$ cat src/rtl/id_insn_queue.sv
// id_insn_queue: DEPTH-entry FIFO of {En, PC, Insn} decoupling fetch from decode.
// The head entry is read from storage at the read pointer and gated by QValid.
// Flush empties the queue in one cycle. Overflow is sticky until reset.
module id_insn_queue #(
  parameter int ADDR_W = 30,
  parameter int DATA_W = 32,
  parameter int DEPTH  = 4,
  parameter int CNT_W  = $clog2(DEPTH) + 1
) (
  input  logic              clk,
  input  logic              reset,
  input  logic              Flush,
  input  logic              Push,
  input  logic              IFEn,
  input  logic [ADDR_W-1:0] IFPC,
  input  logic [DATA_W-1:0] IFInsn,
  output logic              PushReady,
  input  logic              Pop,
  output logic              QValid,
  output logic              QEn,
  output logic [ADDR_W-1:0] QPC,
  output logic [DATA_W-1:0] QInsn,
  output logic [CNT_W-1:0]  Count,
  output logic              Overflow
);

  localparam int PTR_W = $clog2(DEPTH);

  logic              en_mem   [DEPTH];
  logic [ADDR_W-1:0] pc_mem   [DEPTH];
  logic [DATA_W-1:0] insn_mem [DEPTH];

  logic [PTR_W-1:0] wr_ptr;
  logic [PTR_W-1:0] rd_ptr;
  logic [CNT_W-1:0] count_q;
  logic             overflow_q;

  logic push_ok;
  logic pop_ok;

  // Handshake qualification; PushReady looks at occupancy only, never at Pop.
  always_comb begin
    PushReady = (count_q < CNT_W'(DEPTH));
    QValid    = (count_q != '0);
    push_ok   = Push && PushReady && !Flush;
    pop_ok    = Pop && QValid && !Flush;
  end

  // Entry storage; contents survive flush/reset but are hidden behind QValid.
  always_ff @(posedge clk) begin
    if (push_ok) begin
      en_mem[wr_ptr]   <= IFEn;
      pc_mem[wr_ptr]   <= IFPC;
      insn_mem[wr_ptr] <= IFInsn;
    end
  end

  // Pointers and occupancy; flush and reset both return to an empty queue.
  always_ff @(posedge clk) begin
    if (reset || Flush) begin
      wr_ptr  <= '0;
      rd_ptr  <= '0;
      count_q <= '0;
    end else begin
      if (push_ok) wr_ptr <= wr_ptr + PTR_W'(1);
      if (pop_ok)  rd_ptr <= rd_ptr + PTR_W'(1);
      if (push_ok && !pop_ok)      count_q <= count_q + CNT_W'(1);
      else if (pop_ok && !push_ok) count_q <= count_q - CNT_W'(1);
    end
  end

  // Sticky overflow: any push offered while full, cleared only by reset.
  always_ff @(posedge clk) begin
    if (reset)                  overflow_q <= 1'b0;
    else if (Push && !PushReady) overflow_q <= 1'b1;
  end

  // Head presentation; everything reads as zero while the queue is empty.
  always_comb begin
    QEn   = 1'b0;
    QPC   = '0;
    QInsn = '0;
    if (QValid) begin
      QEn   = en_mem[rd_ptr];
      QPC   = pc_mem[rd_ptr];
      QInsn = insn_mem[rd_ptr];
    end
  end

  assign Count    = count_q;
  assign Overflow = overflow_q;

endmodule

$ cat config.mk
export PLATFORM = ihp-sg13g2
export DESIGN_NAME = id_insn_queue
export DESIGN_NICKNAME = d
export VERILOG_FILES = /design/src/rtl/id_insn_queue.sv
export SDC_FILE = /design/constraint.sdc
export NUM_CORES = 1
export LEC_CHECK = 0
export BUFFER_PORTS_ARGS = -buffer_cell sg13g2_buf_2
export CAP_MARGIN = 20
export CORE_MARGIN = 24
export CORE_UTILIZATION = 35
export DETAILED_ROUTE_END_ITERATION = 16
export GPL_TIMING_DRIVEN = 0
export SYNTH_ARGS = -nofsm -noshare
export SYNTH_HDL_FRONTEND = slang
export SYNTH_SLANG_ARGS = --single-unit
$ cat constraint.sdc
create_clock -name clk -period 1.3 [get_ports clk]
set_clock_uncertainty 0.15 [all_clocks]
set_input_delay 0.065 -clock clk [delete_from_list [all_inputs] [get_ports clk]]
set_output_delay 0.065 -clock clk [all_outputs]
set_load 0.01 [all_outputs]
$ cat ihp-sg13g2_excerpts/config.mk
# Some lines of ihp-sg13g2/config.mk
# A value set with ?= is a default, which the design's own settings replace.
export DONT_USE_CELLS += \
sg13g2_lgcp_1 \
sg13g2_sighold \
sg13g2_slgcp_1 \
sg13g2_dfrbp_2
export IO_PLACER_V ?= Metal2
export IO_PLACER_H ?= Metal3
export CORE_MARGIN ?= 17.5
export PLACE_DENSITY ?= 0.65
export MIN_ROUTING_LAYER    ?= Metal2
export MAX_ROUTING_LAYER    ?= Metal5
$ cat ihp-sg13g2_excerpts/tech.lef
# Some lines of ihp-sg13g2/lef/sg13g2_tech.lef
LAYER Metal2
  TYPE ROUTING ;
  DIRECTION VERTICAL ;
  PITCH 0.48 ;
  WIDTH 0.20 ;
END Metal2
LAYER Metal3
  TYPE ROUTING ;
  DIRECTION HORIZONTAL ;
  PITCH 0.42 ;
  WIDTH 0.20 ;
END Metal3
LAYER Metal4
  TYPE ROUTING ;
  DIRECTION VERTICAL ;
  PITCH 0.48 ;
  WIDTH 0.20 ;
END Metal4
LAYER Metal5
  TYPE ROUTING ;
  DIRECTION HORIZONTAL ;
  PITCH 0.42 ;
  WIDTH 0.20 ;
END Metal5
# Some lines of ihp-sg13g2/lef/sg13g2_stdcell.lef
SITE CoreSite
  CLASS CORE ;
  SIZE 0.48 BY 3.78 ;
END CoreSite
$ cat ihp-sg13g2_excerpts/setRC.tcl
# Some lines of ihp-sg13g2/setRC.tcl
# kohm/um and pF/um, for estimates until the routed wires are extracted.
set_layer_rc -layer Metal2 -resistance 2.53519E-03 -capacitance 1.69121E-04
set_layer_rc -layer Metal3 -resistance 1.54329E-03 -capacitance 1.82832E-04
set_layer_rc -layer Metal4 -resistance 6.31424E-04 -capacitance 1.66454E-04
set_layer_rc -layer Metal5 -resistance 6.84051E-04 -capacitance 8.57431E-05
set_wire_rc -signal -resistance 2.07259E-03 -capacitance 1.73072E-04
set_wire_rc -clock -resistance 2.48603E-03 -capacitance 1.44812E-04
$ cat ihp-sg13g2_excerpts/cells.lib
/* Parts of the Liberty data used for synthesis and timing (excerpt, values as in the source). It
   holds, for a selection of cell families, the type with the most instances after synthesis (run
   1). It also covers part of the worst setup path after synthesis (run 1). Delay tables are given
   for some arcs of that path. Further tables are examples, with their first few index points only.
   Other cells, attributes and tables are omitted. */
/* ihp-sg13g2/lib/sg13g2_stdcell_typ_1p20V_25C.lib */
library (sg13g2_stdcell_typ_1p20V_25C) {
  delay_model : table_lookup;
  capacitive_load_unit (1,pf);
  leakage_power_unit : "1pW";
  time_unit : "1ns";
  voltage_unit : "1V";
  input_threshold_pct_fall : 50;
  input_threshold_pct_rise : 50;
  nom_temperature : 25;
  nom_voltage : 1.2;
  output_threshold_pct_fall : 50;
  output_threshold_pct_rise : 50;
  slew_lower_threshold_pct_fall : 20;
  slew_lower_threshold_pct_rise : 20;
  slew_upper_threshold_pct_fall : 80;
  slew_upper_threshold_pct_rise : 80;
  operating_conditions (sg13g2_stdcell_typ_1p20V_25C) {
    process : 1;
    temperature : 25;
    voltage : 1.2;
  }
  lu_table_template (TIMING_DELAY_7x7ds1) {
    variable_1 : input_net_transition;
    variable_2 : total_output_net_capacitance;
  }
  power_lut_template (passive_POWER_7x1ds1) {
    variable_1 : input_transition_time;
  }
  cell (sg13g2_and2_1) {
    area : 9.072;
    cell_leakage_power : 137.61;
    pin (X) {
      direction : "output";
      function : "(A*B)";
    }
    pin (A) {
      direction : "input";
      capacitance : 0.00254256;
    }
    pin (B) {
      direction : "input";
      capacitance : 0.00253612;
    }
  }
  cell (sg13g2_buf_8) {
    area : 23.5872;
    cell_leakage_power : 692.69;
    pin (X) {
      direction : "output";
      function : "A";
      timing () {
        related_pin : "A";
        timing_sense : positive_unate;
        timing_type : combinational;
        cell_rise (TIMING_DELAY_7x7ds1) {
          index_1 ("0.0186, 0.0966, 0.174, 0.3294, 0.6408, 1.263, 2.5074");
          index_2 ("0.001, 0.1872, 0.312, 0.5184, 0.864, 1.44, 2.4");
          values ( \
            "0.0558704, 0.128711, 0.172578, 0.244419, 0.365035, 0.565099, 0.898737", \
            "0.0936785, 0.167695, 0.211413, 0.283443, 0.403843, 0.604508, 0.938082", \
            "0.118276, 0.194256, 0.23788, 0.309986, 0.430223, 0.630608, 0.964049", \
            "0.153844, 0.234287, 0.277558, 0.348997, 0.468887, 0.668695, 1.00243", \
            "0.202884, 0.292883, 0.335451, 0.406911, 0.526009, 0.725633, 1.05896", \
            "0.269509, 0.377137, 0.419155, 0.489546, 0.608051, 0.806617, 1.13888", \
            "0.359444, 0.487487, 0.536873, 0.606497, 0.725066, 0.923544, 1.25452" \
          );
        }
      }
    }
    pin (A) {
      direction : "input";
      capacitance : 0.00856578;
    }
  }
  cell (sg13g2_dfrbpq_1) {
    area : 48.9888;
    cell_leakage_power : 510.516;
    pin (Q) {
      direction : "output";
      function : "IQ";
    }
    pin (CLK) {
      direction : "input";
      capacitance : 0.00276968;
      internal_power () {
        rise_power (passive_POWER_7x1ds1) {
          index_1 ("0.0186, 0.0966, 0.174");
          values ( \
            "0.0110468, 0.0106605, 0.0106869" \
          );
        }
      }
    }
    pin (D) {
      direction : "input";
      capacitance : 0.00141962;
    }
    pin (RESET_B) {
      direction : "input";
      capacitance : 0.00508666;
    }
    ff (IQ,IQN) {
      clear : "RESET_B'";
      clocked_on : "CLK";
      next_state : "D";
    }
  }
  cell (sg13g2_mux2_1) {
    area : 18.144;
    cell_leakage_power : 246.339;
    pin (X) {
      direction : "output";
      function : "(!S*A0)+(S*A1)";
    }
    pin (A0) {
      direction : "input";
      capacitance : 0.00278055;
    }
    pin (A1) {
      direction : "input";
      capacitance : 0.00288461;
    }
    pin (S) {
      direction : "input";
      capacitance : 0.00505031;
    }
  }
  cell (sg13g2_nand2_2) {
    area : 10.8864;
    pin (Y) {
      direction : "output";
      function : "!(A*B)";
      timing () {
        related_pin : "A";
        timing_sense : negative_unate;
        timing_type : combinational;
        cell_fall (TIMING_DELAY_7x7ds1) {
          index_1 ("0.0186, 0.0966, 0.174, 0.3294, 0.6408, 1.263, 2.5074");
          index_2 ("0.001, 0.0468, 0.078, 0.1296, 0.216, 0.36, 0.6");
          values ( \
            "0.027759, 0.128487, 0.194985, 0.3049, 0.488909, 0.795165, 1.30555", \
            "0.0486642, 0.169885, 0.237191, 0.347275, 0.531201, 0.837848, 1.34838", \
            "0.0604594, 0.205843, 0.277278, 0.388975, 0.572965, 0.879277, 1.39052", \
            "0.0763355, 0.262417, 0.345925, 0.467489, 0.655471, 0.962134, 1.4726", \
            "0.099341, 0.346731, 0.452737, 0.598365, 0.809961, 1.12933, 1.64114", \
            "0.131764, 0.467953, 0.607116, 0.796369, 1.05556, 1.42464, 1.97195", \
            "0.178595, 0.631576, 0.82412, 1.07624, 1.41814, 1.88283, 2.53313" \
          );
        }
      }
    }
    pin (A) {
      direction : "input";
      capacitance : 0.00559162;
    }
    pin (B) {
      direction : "input";
      capacitance : 0.00571313;
    }
  }
  cell (sg13g2_nor2_1) {
    area : 7.2576;
    cell_leakage_power : 82.9235;
    pin (Y) {
      direction : "output";
      function : "!(A+B)";
    }
    pin (A) {
      direction : "input";
      capacitance : 0.00304068;
    }
    pin (B) {
      direction : "input";
      capacitance : 0.00291906;
    }
  }
}
== Word level (Yosys, flattened, before mapping) ==
Memories as Yosys holds them, arrays and structs flattened. A register that Yosys moved wholly into a read port is not among the register bits.
Index checks and enable logic that the tools add are counted.
W data, S select, Z words.
Storage, ports and cells
  output and inout bits: 69
  bits in read-only memories: 0
  logic and storage cells: 39
  memories: 3
  bits in latches: 0
  RAM bits: 252
  bits of input ports: 68
  register bits after elaboration: 8
Memories
  insn_mem: words 4, bits a word 32, read ports 1, clocked after memory_dff 1, write ports 1, line 31  | logic [DATA_W-1:0] insn_mem [DEPTH];
  pc_mem: words 4, bits a word 30, read ports 1, clocked after memory_dff 1, write ports 1, line 30  | logic [ADDR_W-1:0] pc_mem [DEPTH];
  en_mem: words 4, bits a word 1, read ports 1, clocked after memory_dff 1, write ports 1, line 29  | logic en_mem [DEPTH];
Operators by class
  reductions and logical operators: 14
  mux-type cells: 13
  $mul: 0
  bitwise gates (word level): 0
  equal/unequal tests: 0
  div/mod/pow operators: 0
  add/sub/neg operators: 4
  magnitude comparators: 1
  shift-type cells: 0
Operators by type and width (count)
  $mux W32: 1
  $mux W30: 1
  $mux W2: 6
  $logic_and A1 B1 Y1: 7
  $mux W3: 2
  $add A2 B1 Y2 const B: 2
  $logic_not A1 Y1: 4
  $add A3 B1 Y3 const B: 1
  $lt A3 B3 Y1 const B: 1
  $mux W1: 3
  $reduce_bool A3 Y1: 1
  $sub A3 B1 Y3 const B: 1
  $reduce_bool A2 Y1: 1
  $logic_or A1 B1 Y1: 1

== Depth between registers and ports, before layout ==
Gate-level depths: netlist (run 1).
  depth in word-level cells: 7
  mapped depth: 7
  mapped depth without buffers: 4

== Worst setup path before layout (run 1) ==
Ideal clock, no wire load.
  path kind: register to register
  start: reg count_q[2], in the netlist Count[2]
  end: mem en_mem[2]
  setup time: 122 ps
  data required time: 1028 ps
  slack: 185 ps
  stages on the path, launching flop included: 8
  path buffers: 3
  arrival time: 843 ps
  clock period less this slack: 1115 ps
  cell sequence: dfrbpq_1 > buf_4 > inv_4 > nand2_2 > nor3_2 > buf_4 > buf_8 > mux2_1
Between the ends
  longest elaborated chain between the ends: 5
Ends and longest elaborated chain
  start, declared: line 35  | logic [CNT_W-1:0] count_q;
  start signal, assigned: line 67  | if (push_ok && !pop_ok) count_q <= count_q + CNT_W'(1);
  start signal, assigned: line 68  | else if (pop_ok && !push_ok) count_q <= count_q - CNT_W'(1);
  $lt A3 B3 Y1: line 43  | PushReady = (count_q < CNT_W'(DEPTH));
  via PushReady: line 17  | output logic PushReady,
  $logic_and A1 B1 Y1 (2 in series): line 45  | push_ok = Push && PushReady && !Flush;
  $mux W1: line 51  | if (push_ok) begin
  $mux W1 (implied by the code): line 52  | en_mem[wr_ptr] <= IFEn;
  end, declared: line 29
The timed path passes the listed nets, and every way through them passes these cells.

== The excerpt's cells in the synthesized netlist (run 1) ==
Cells by type
  dfrbpq_1: count 262, total area 12835.1 µm²
  mux2_1: count 254, total area 4608.6 µm²
  and2_1: count 64, total area 580.6 µm²
  buf_8: count 29, total area 684.0 µm²
  nor2_1: count 9, total area 65.3 µm²
  nand2_2: count 1, total area 10.9 µm²
  types not in the excerpt (23): count 127, total area 3044.5 µm²
  all cells: count 746, total area 21829.0 µm²

== Cell delays on the worst setup path before layout (run 1) ==
Ideal clock, no wire load.
Start of the path
  path kind: register to register
  clock arrival at the launching flip-flop: 0.0000 ns
Arcs
  dfrbpq_1: pins CLK to Q, transitions rise to fall, input slew 0.0000 ns, fanout 2, load capacitance 0.0136 pF, arc delay 0.1760 ns
  buf_4: pins A to X, transitions fall to fall, input slew 0.0505 ns, fanout 9, load capacitance 0.0393 pF, arc delay 0.1045 ns
  inv_4: pins A to Y, transitions fall to rise, input slew 0.0450 ns, fanout 4, load capacitance 0.0220 pF, arc delay 0.0391 ns
  nand2_2: pins A to Y, transitions rise to fall, input slew 0.0343 ns, fanout 2, load capacitance 0.0085 pF, arc delay 0.0491 ns
  nor3_2: pins C to Y, transitions fall to rise, input slew 0.0459 ns, fanout 1, load capacitance 0.0039 pF, arc delay 0.0675 ns
  buf_4: pins A to X, transitions rise to rise, input slew 0.0650 ns, fanout 9, load capacitance 0.0675 pF, arc delay 0.1505 ns
  buf_8: pins A to X, transitions rise to rise, input slew 0.0830 ns, fanout 10, load capacitance 0.0510 pF, arc delay 0.1069 ns
  mux2_1: pins S to X, transitions rise to fall, input slew 0.0410 ns, fanout 1, load capacitance 0.0014 pF, arc delay 0.1495 ns
At the end point
  arrival time: 0.8430 ns
  data required time: 1.0284 ns
  slack: 0.1854 ns

==> summary.txt, run 1 <==
Most common library cells after synthesis: sg13g2_dfrbpq_1, sg13g2_mux2_1, sg13g2_and2_1
Core box area: 61300 µm²
Count leader, synth: sg13g2_dfrbpq_1
Last weighted congestion value of the routability-driven placer: 0.506
# DRC: 0
Antenna violations before repair: 0
Startpoint of the most critical hold path: Push
Standard cell area after detailed placement: 25300 µm²
Most area-consuming cells after synthesis: sg13g2_dfrbpq_1, sg13g2_mux2_1, sg13g2_mux4_1, sg13g2_buf_8, sg13g2_and2_1
Length of routed wiring on Metal2: 24000 µm
Number of placement rows: 65
Instance count after placement with tap cells included: 1192
Pleak: 2170 nW
TritonCTS clock tree: done
Horizontal die dimension: 298 µm
Number of distinct library cells after synthesis: 29
Outcome: finished, violations left
Failing checks: setup timing
Cell taking the most area after synthesis: sg13g2_dfrbpq_1
Count of max-cap constraint violations: 0
Maximum buffer depth of the clock tree: 3
Total CTS buffers: 42
Fraction of layout instances using a drive strength above 1: 24.5%
Crit Path Max Fanout: 8
Worst setup margin: -0.122 ns
Residual antenna-violating net count after detailed routing: 0
Latest clock arrival within the worst-skew pair: 0.31 ns
Highest routed metal layer: Metal4
Pins over their slew limit: 0
WP data required: 1.09 ns
Max-slew headroom at the worst pin: 92.9%
Number of flip-flops and latches in the synthesized netlist: 262
Endpoint of the worst hold-timing path: Count[0]$_SDFFE_PP0P_
Chip height: 298 µm
Power, Total: 22.4 mW
Share of the cycle needed by the critical path after routing: 109%
Min-Delay Path Depth: 4
Number of levels the H-tree was split into: 3
Worst supply voltage drop on vdd: 9.14 mV
Crit Reg-Reg Startpoint: Count[2]$_SDFFE_PP0P_
Number of well-tap cells placed: 0
Fin cells: 1361
Maximum operating frequency: 703 MHz
Fraction of synthesized cell area taken by the top area cell type: 58.8%
Internal: 18.8 mW
Vias per cell: 5.31
Switching power: 3.54 mW
Clock share of power: 33.4%
Class of the most critical setup path: reg2out
Total vias in the final route: 7224
Root buffer cell: sg13g2_buf_8
Unrepaired setup endpoints after global routing: true
Synth warnings: 1
Synthesized area per cell: 29.3 µm²
Hold Vio Cnt, Final: 0
Average wire per standard cell: 31.9 µm
RR Endpoint: insn_mem[1][6]$_DFFE_PP_
Max-fanout violation count: 0
Worst-case reg-to-reg path depth: 9
Top FF cell, synth: sg13g2_dfrbpq_1
Final-layout worst hold slack: 0.111 ns
Path category of the worst min-delay check: in2reg
Antenna diode instance count: 0
Power share of the sequential group: 57.3%
Final Cell Area: 32000 µm²
Power density of the placed cells: 698 nW/µm²
Clock period minus worst slack: 1.42 ns
Area Overhead vs Synth: 46.8%
Element type at the critical path start: flop
Count of final setup violators: 129
Worst Path Arrival: 1.21 ns
WL Metal4: 104 µm
First-pass GRT wire length: 64100 µm
Register clock-pin slew on the reported worst setup and hold paths: 0.03 ns
Switching fraction of total power: 15.8%
Top Ports: 137
Iter 0 DRT Violations: 225
Estimated wirelength of the detail-placed design: 31300 µm
Actual transition at the worst max-transition pin: 0.179 ns
Largest net degree at the start of global routing: 9
Register area share after synthesis: 58.8%
Part of the power in combinational logic: 9.3%
Vias in the first global route: 8327
Nets: 1423
Count of mapped cells out of synthesis: 746
Clock sink count: 262
Routed length on Metal3: 19300 µm
Starting Density: 35.6%
Number of port buffers: 134
Crit. End Element: output pin
Die ar.: 88600 µm²
Register-to-Register Setup Slack: -0.03 ns
Residual overflow from global routing: 0
Number of iterations in the first detailed-routing pass: 4
Worst slack at placement: -0.845 ns
Cell Area, Synth: 21800 µm²
Overall global routing resource usage: 6.34%
DRT Wirelength: 43400 µm
[power by group through the flow]
stage / combinational (mW) / sequential, mW / clock (mW)
after floorplan: 1.25 / 12.7 / 0
after global placement: 1.60 / 12.9 / 0
after detailed placement: 1.65 / 12.9 / 0
after CTS: 2.02 / 12.8 / 7.58
after global routing: 2.27 / 12.9 / 7.88
final: 2.09 / 12.8 / 7.47
[cell families (layout without fill, tap and decap cells)]
family / count (synthesis) / count (layout) / synth area share [%]
muxes: 317 / 317 / 32.1
DFF: 262 / 262 / 58.8
and+or+nand+nor: 95 / 95 / 4.04
buffers and inverters: 58 / 412 / 4.34
AOI/OAI and AO/OA: 8 / 8 / 0.349
xor gates and xnor gates: 5 / 5 / 0.332
other: 1 / 262 / 0.0332
[per-stage QoR]
stage	utilization, %	TNS (ns)
4_1_cts	50.7	-15.43
6_report	52.2	-6.12
2_1_floorplan	-	0
5_1_grt	52.2	-24.62
3_5_place_dp	41.3	-207.95
3_3_place_gp	40.7	-1.05
[layout make-up]
type	instances	area, µm²
Fill cell	3144	29300
Sequential cell	262	12800
Multi-Input combinational cell	425	8070
Timing Repair Buffer	310	5400
Clock buffer	49	2030
Tie cell	262	1900
Buffer	50	1770
Inverter	2	16.3
Clock inverter	1	7.26
[critical path, cell delays in order, from the launching register on]
cell and delay (ns):
sg13g2_dfrbpq_2 0.21, sg13g2_buf_16 0.11, sg13g2_buf_16 0.08, sg13g2_buf_16 0.08, sg13g2_mux4_1 0.23, sg13g2_and2_2 0.11, sg13g2_buf_2 0.09
[layout by cell type, fill, tap and decap left out, drive strengths merged]
cell,n
a21oi,5
a22oi,2
and2,64
buf,339
dfrbpq,262
dlygate4sd2,1
dlygate4sd3,69
inv,3
mux2,254
mux4,63
nand2,4
nand2b,6
nand3,2
nand3b,1
nor2,9
nor2b,1
nor3,5
nor4,1
o21ai,1
or2,1
or3,1
tiehi,262
xnor2,1
xor2,4
[flip-flops by register name (all words and copies together) (netlist names), named ones only]
signal / flops
en_mem: 4
Count: 3
Overflow: 1
pc_mem: 120
rd_ptr: 2
wr_ptr: 2
insn_mem: 128
[metal layers]
layer | vias to the layer above | track usage, %
Metal1 | 3983 | -
Metal2 | 3231 | 15.5
Metal3 | 10 | 10.4
Metal4 | 0 | 0
Metal5 | - | 0
[how the worst max path moves through the flow]
stage                               start                       to  slack (ns)  cells past startpoint
CTS                 Count[2]$_SDFFE_PP0P_                   QPC[4]       -0.23                      8
detailed placement  Count[2]$_SDFFE_PP0P_  pc_mem[2][28]$_DFFE_PP_       -0.84                     10
finish                               flop                QInsn[15]       -0.12                      6
floorplan           Count[2]$_SDFFE_PP0P_      en_mem[2]$_DFFE_PP_        0.19                      7
global route        Count[2]$_SDFFE_PP0P_                   QPC[4]       -0.23                      7
global placement                     flop                   QPC[1]       -0.08                      5
[repair_timing]
action / in CTS / in global routing
setup buffers: 29 / 31
pin swaps: 22 / 13
endpoints found under the setup margin: 311 / 274
hold endpoints to repair: 262 / 0
gates resized for setup: 267 / 43
hold buffers: 70 / 0
Note: power is estimated with default switching activity, not from simulation.
==> run 2, diff against run 1 <==
--- a/config.mk
+++ b/config.mk
@@ -7,10 +7,13 @@
 export LEC_CHECK = 0
 export BUFFER_PORTS_ARGS = -buffer_cell sg13g2_buf_2
 export CAP_MARGIN = 20
+export CELL_PAD_IN_SITES_DETAIL_PLACEMENT = 1
+export CELL_PAD_IN_SITES_GLOBAL_PLACEMENT = 1
 export CORE_MARGIN = 24
 export CORE_UTILIZATION = 35
 export DETAILED_ROUTE_END_ITERATION = 16
 export GPL_TIMING_DRIVEN = 0
+export PLACE_DENSITY_LB_ADDON = 0.1
 export SYNTH_ARGS = -nofsm -noshare
 export SYNTH_HDL_FRONTEND = slang
 export SYNTH_SLANG_ARGS = --single-unit
==> run 2 against run 1 <==
  * The run still ends with setup timing unresolved
  * Hold slack got worse by 0.024 ns
  * First-iteration DRC count rose by 1.3%
  * Power barely moved
  * Critical path type unchanged
  * Largest cell class unchanged
==> summary.txt, run 2 (synthesized netlist as in run 1, its figures left out) <==
Residual antenna-violating net count after detailed routing: 0 (unchanged)
Most common cell after layout, fill and taps aside: sg13g2_tiehi (unchanged)
Share of the cycle needed by the critical path after routing: 110% (was 109%)
Outcome: finished, violations left (unchanged)
Vias in the first global route: 8407 (was 8327)
Register-to-Register Setup Slack: 0 ns (was -0.03 ns)
WL Metal4: 171 µm (was 104 µm)
Latest clock arrival within the worst-skew pair: 0.31 ns (about the same)
Die ar.: 88600 µm² (unchanged)
Average wire per standard cell: 33.4 µm (was 31.9 µm)
Nets: 1406 (was 1423)
Final Cell Area: 31500 µm² (was 32000 µm²)
Largest reg by FF count: insn_mem (unchanged)
Count of max-cap constraint violations: 0 (unchanged)
Hold Vio Cnt, Final: 0 (unchanged)
Length of routed wiring on Metal2: 24300 µm (was 24000 µm)
Failing checks: setup timing (unchanged)
DRT Wirelength: 44900 µm (was 43400 µm)
Count of final setup violators: 64 (was 129)
TritonCTS clock tree: done (unchanged)
Path category of the worst min-delay check: in2reg (unchanged)
Number of well-tap cells placed: 0 (unchanged)
Min-Delay Path Depth: 6 (was 4)
Crit Reg-Reg Startpoint: Count[2]$_SDFFE_PP0P_ (unchanged)
Most used cells in the layout excluding fill and tap cells: sg13g2_tiehi, sg13g2_dfrbpq_1, sg13g2_mux2_1 (unchanged)
Clock period minus worst slack: 1.43 ns (was 1.42 ns)
Worst setup margin: -0.129 ns (was -0.122 ns)
Iter 0 DRT Violations: 228 (was 225)
Antenna violations before repair: 0 (unchanged)
Starting Density: 35.6% (unchanged)
Register clock-pin slew on the reported worst setup and hold paths: 0.03 ns (about the same)
Pleak: 2090 nW (was 2170 nW)
Number of levels the H-tree was split into: 3 (unchanged)
Number of iterations in the first detailed-routing pass: 4 (unchanged)
Class of the most critical setup path: reg2out (unchanged)
Pins over their slew limit: 0 (unchanged)
First-pass GRT wire length: 66100 µm (was 64100 µm)
Crit. End Element: output pin (unchanged)
Power density of the placed cells: 709 nW/µm² (was 698 nW/µm²)
Maximum operating frequency: 700 MHz (was 703 MHz)
Overall global routing resource usage: 6.55% (was 6.34%)
Estimated wirelength of the detail-placed design: 31800 µm (was 31300 µm)
Number of port buffers: 134 (unchanged)
Total vias in the final route: 7231 (was 7224)
Max-slew headroom at the worst pin: 92.2% (was 92.9%)
Standard cell area after detailed placement: 25300 µm² (unchanged)
Worst-case reg-to-reg path depth: 10 (was 9)
Top Ports: 137 (unchanged)
Largest net degree at the start of global routing: 9 (unchanged)
Core box area: 61300 µm² (unchanged)
GR Layer Usage Metal3: 11.1% (was 10.4%)
Maximum buffer depth of the clock tree: 3 (unchanged)
Worst supply voltage drop on vdd: 10.6 mV (was 9.14 mV)
Actual transition at the worst max-transition pin: 0.195 ns (was 0.179 ns)
Endpoint of the worst hold-timing path: pc_mem[1][29]$_DFFE_PP_ (was Count[0]$_SDFFE_PP0P_)
Largest register FFs: 128 (unchanged)
Element type at the critical path start: flop (unchanged)
Startpoint of the most critical hold path: Push (unchanged)
Horizontal die dimension: 298 µm (unchanged)
Setup TNS Final: -5.62 ns (was -6.12 ns)
Unrepaired setup endpoints after global routing: true (unchanged)
Metal2 usage: 15.5% (about the same)
Fraction of layout instances using a drive strength above 1: 24.3% (was 24.5%)
Area Overhead vs Synth: 44.5% (was 46.8%)
Clock sink count: 262 (unchanged)
# DRC: 0 (unchanged)
Number of placement rows: 65 (unchanged)
Max-fanout violation count: 0 (unchanged)
Vias per cell: 5.38 (was 5.31)
RR Endpoint: insn_mem[3][3]$_DFFE_PP_ (was insn_mem[1][6]$_DFFE_PP_)
Worst Path Arrival: 1.21 ns (about the same)
Total CTS buffers: 42 (unchanged)
Grt peak-use layer: Metal2 (unchanged)
Metal4 track demand over resource in global routing: 0% (unchanged)
Antenna diode instance count: 0 (unchanged)
Residual overflow from global routing: 0 (unchanged)
Registers with the most flip-flops: insn_mem x128, pc_mem x120, en_mem x4 (unchanged)
Routed length on Metal3: 20400 µm (was 19300 µm)
Crit Path Max Fanout: 8 (unchanged)
Last weighted congestion value of the routability-driven placer: 0.512 (was 0.506)
WP data required: 1.09 ns (about the same)
Root buffer cell: sg13g2_buf_8 (unchanged)
Chip height: 298 µm (unchanged)
-- run 2: worst max-delay path by stage --
stage / to / slack [ns] / depth (start not counted)
after floorplan: en_mem[2]$_DFFE_PP_ / 0.19 / 7
after CTS: QPC[4] / -0.24 / 8
after global placement: QPC[4] / -0.09 / 5
final: QPC[1] / -0.13 / 6
after detailed placement: insn_mem[3][1]$_DFFE_PP_ / -0.88 / 10
after global routing: QPC[1] / -0.26 / 6
-- run 2: metal layers --
metal | share of wire, % | vias to the layer above
Metal5 | 0.0067 | -
Metal2 | 54 | 3252
Metal1 | - | 3955
Metal4 | 0.38 | 2
Metal3 | 45 | 22
-- run 2: area by class of cell --
type | instances | area, µm²
fill | 3527 | 29800
clock inverter | 1 | 7.26
multi-input combinational | 425 | 8070
inverter | 2 | 16.3
buffer | 51 | 1650
clock buffer | 49 | 2030
timing repair buffer | 292 | 5020
sequential | 262 | 12800
tie | 262 | 1900
-- run 2: power by group --
part | internal [mW] | switching [mW]
Sequential | 12.4 | 0.379
Clock | 4.96 | 2.53
Combinational | 1.41 | 0.639
-- run 2: metrics by stage --
stage                     std cells  hold slack (ns)  setup WS [ns]  total power, mW  util [%]
after global placement         1141           0.0398        -0.0949             14.5      40.7
after floorplan                1007          -0.0291          0.185             14.0         -
after CTS                      1329           0.0603         -0.241             22.4      49.6
after global routing           1344           0.0880         -0.264             23.1      51.4
after detailed placement       1192           0.0439         -0.876             14.6      41.3
final                          1344           0.0874         -0.129             22.3      51.4
-- run 2: worst max-delay path, stage by stage, from the launching register on --
cell and delay, ns:
sg13g2_dfrbpq_2 0.21, sg13g2_buf_16 0.11, sg13g2_buf_16 0.08, sg13g2_buf_16 0.08
sg13g2_mux4_1 0.23, sg13g2_and2_2 0.12, sg13g2_buf_8 0.08
-- run 2: timing repair --
action                     in CTS  in global routing
hold buffers                   70                  0
resized for setup             234                 75
pin swaps                      14                 24
setup buffers                  20                 18
setup endpoints to repair     313                270
hold endpoints to repair      262                  0
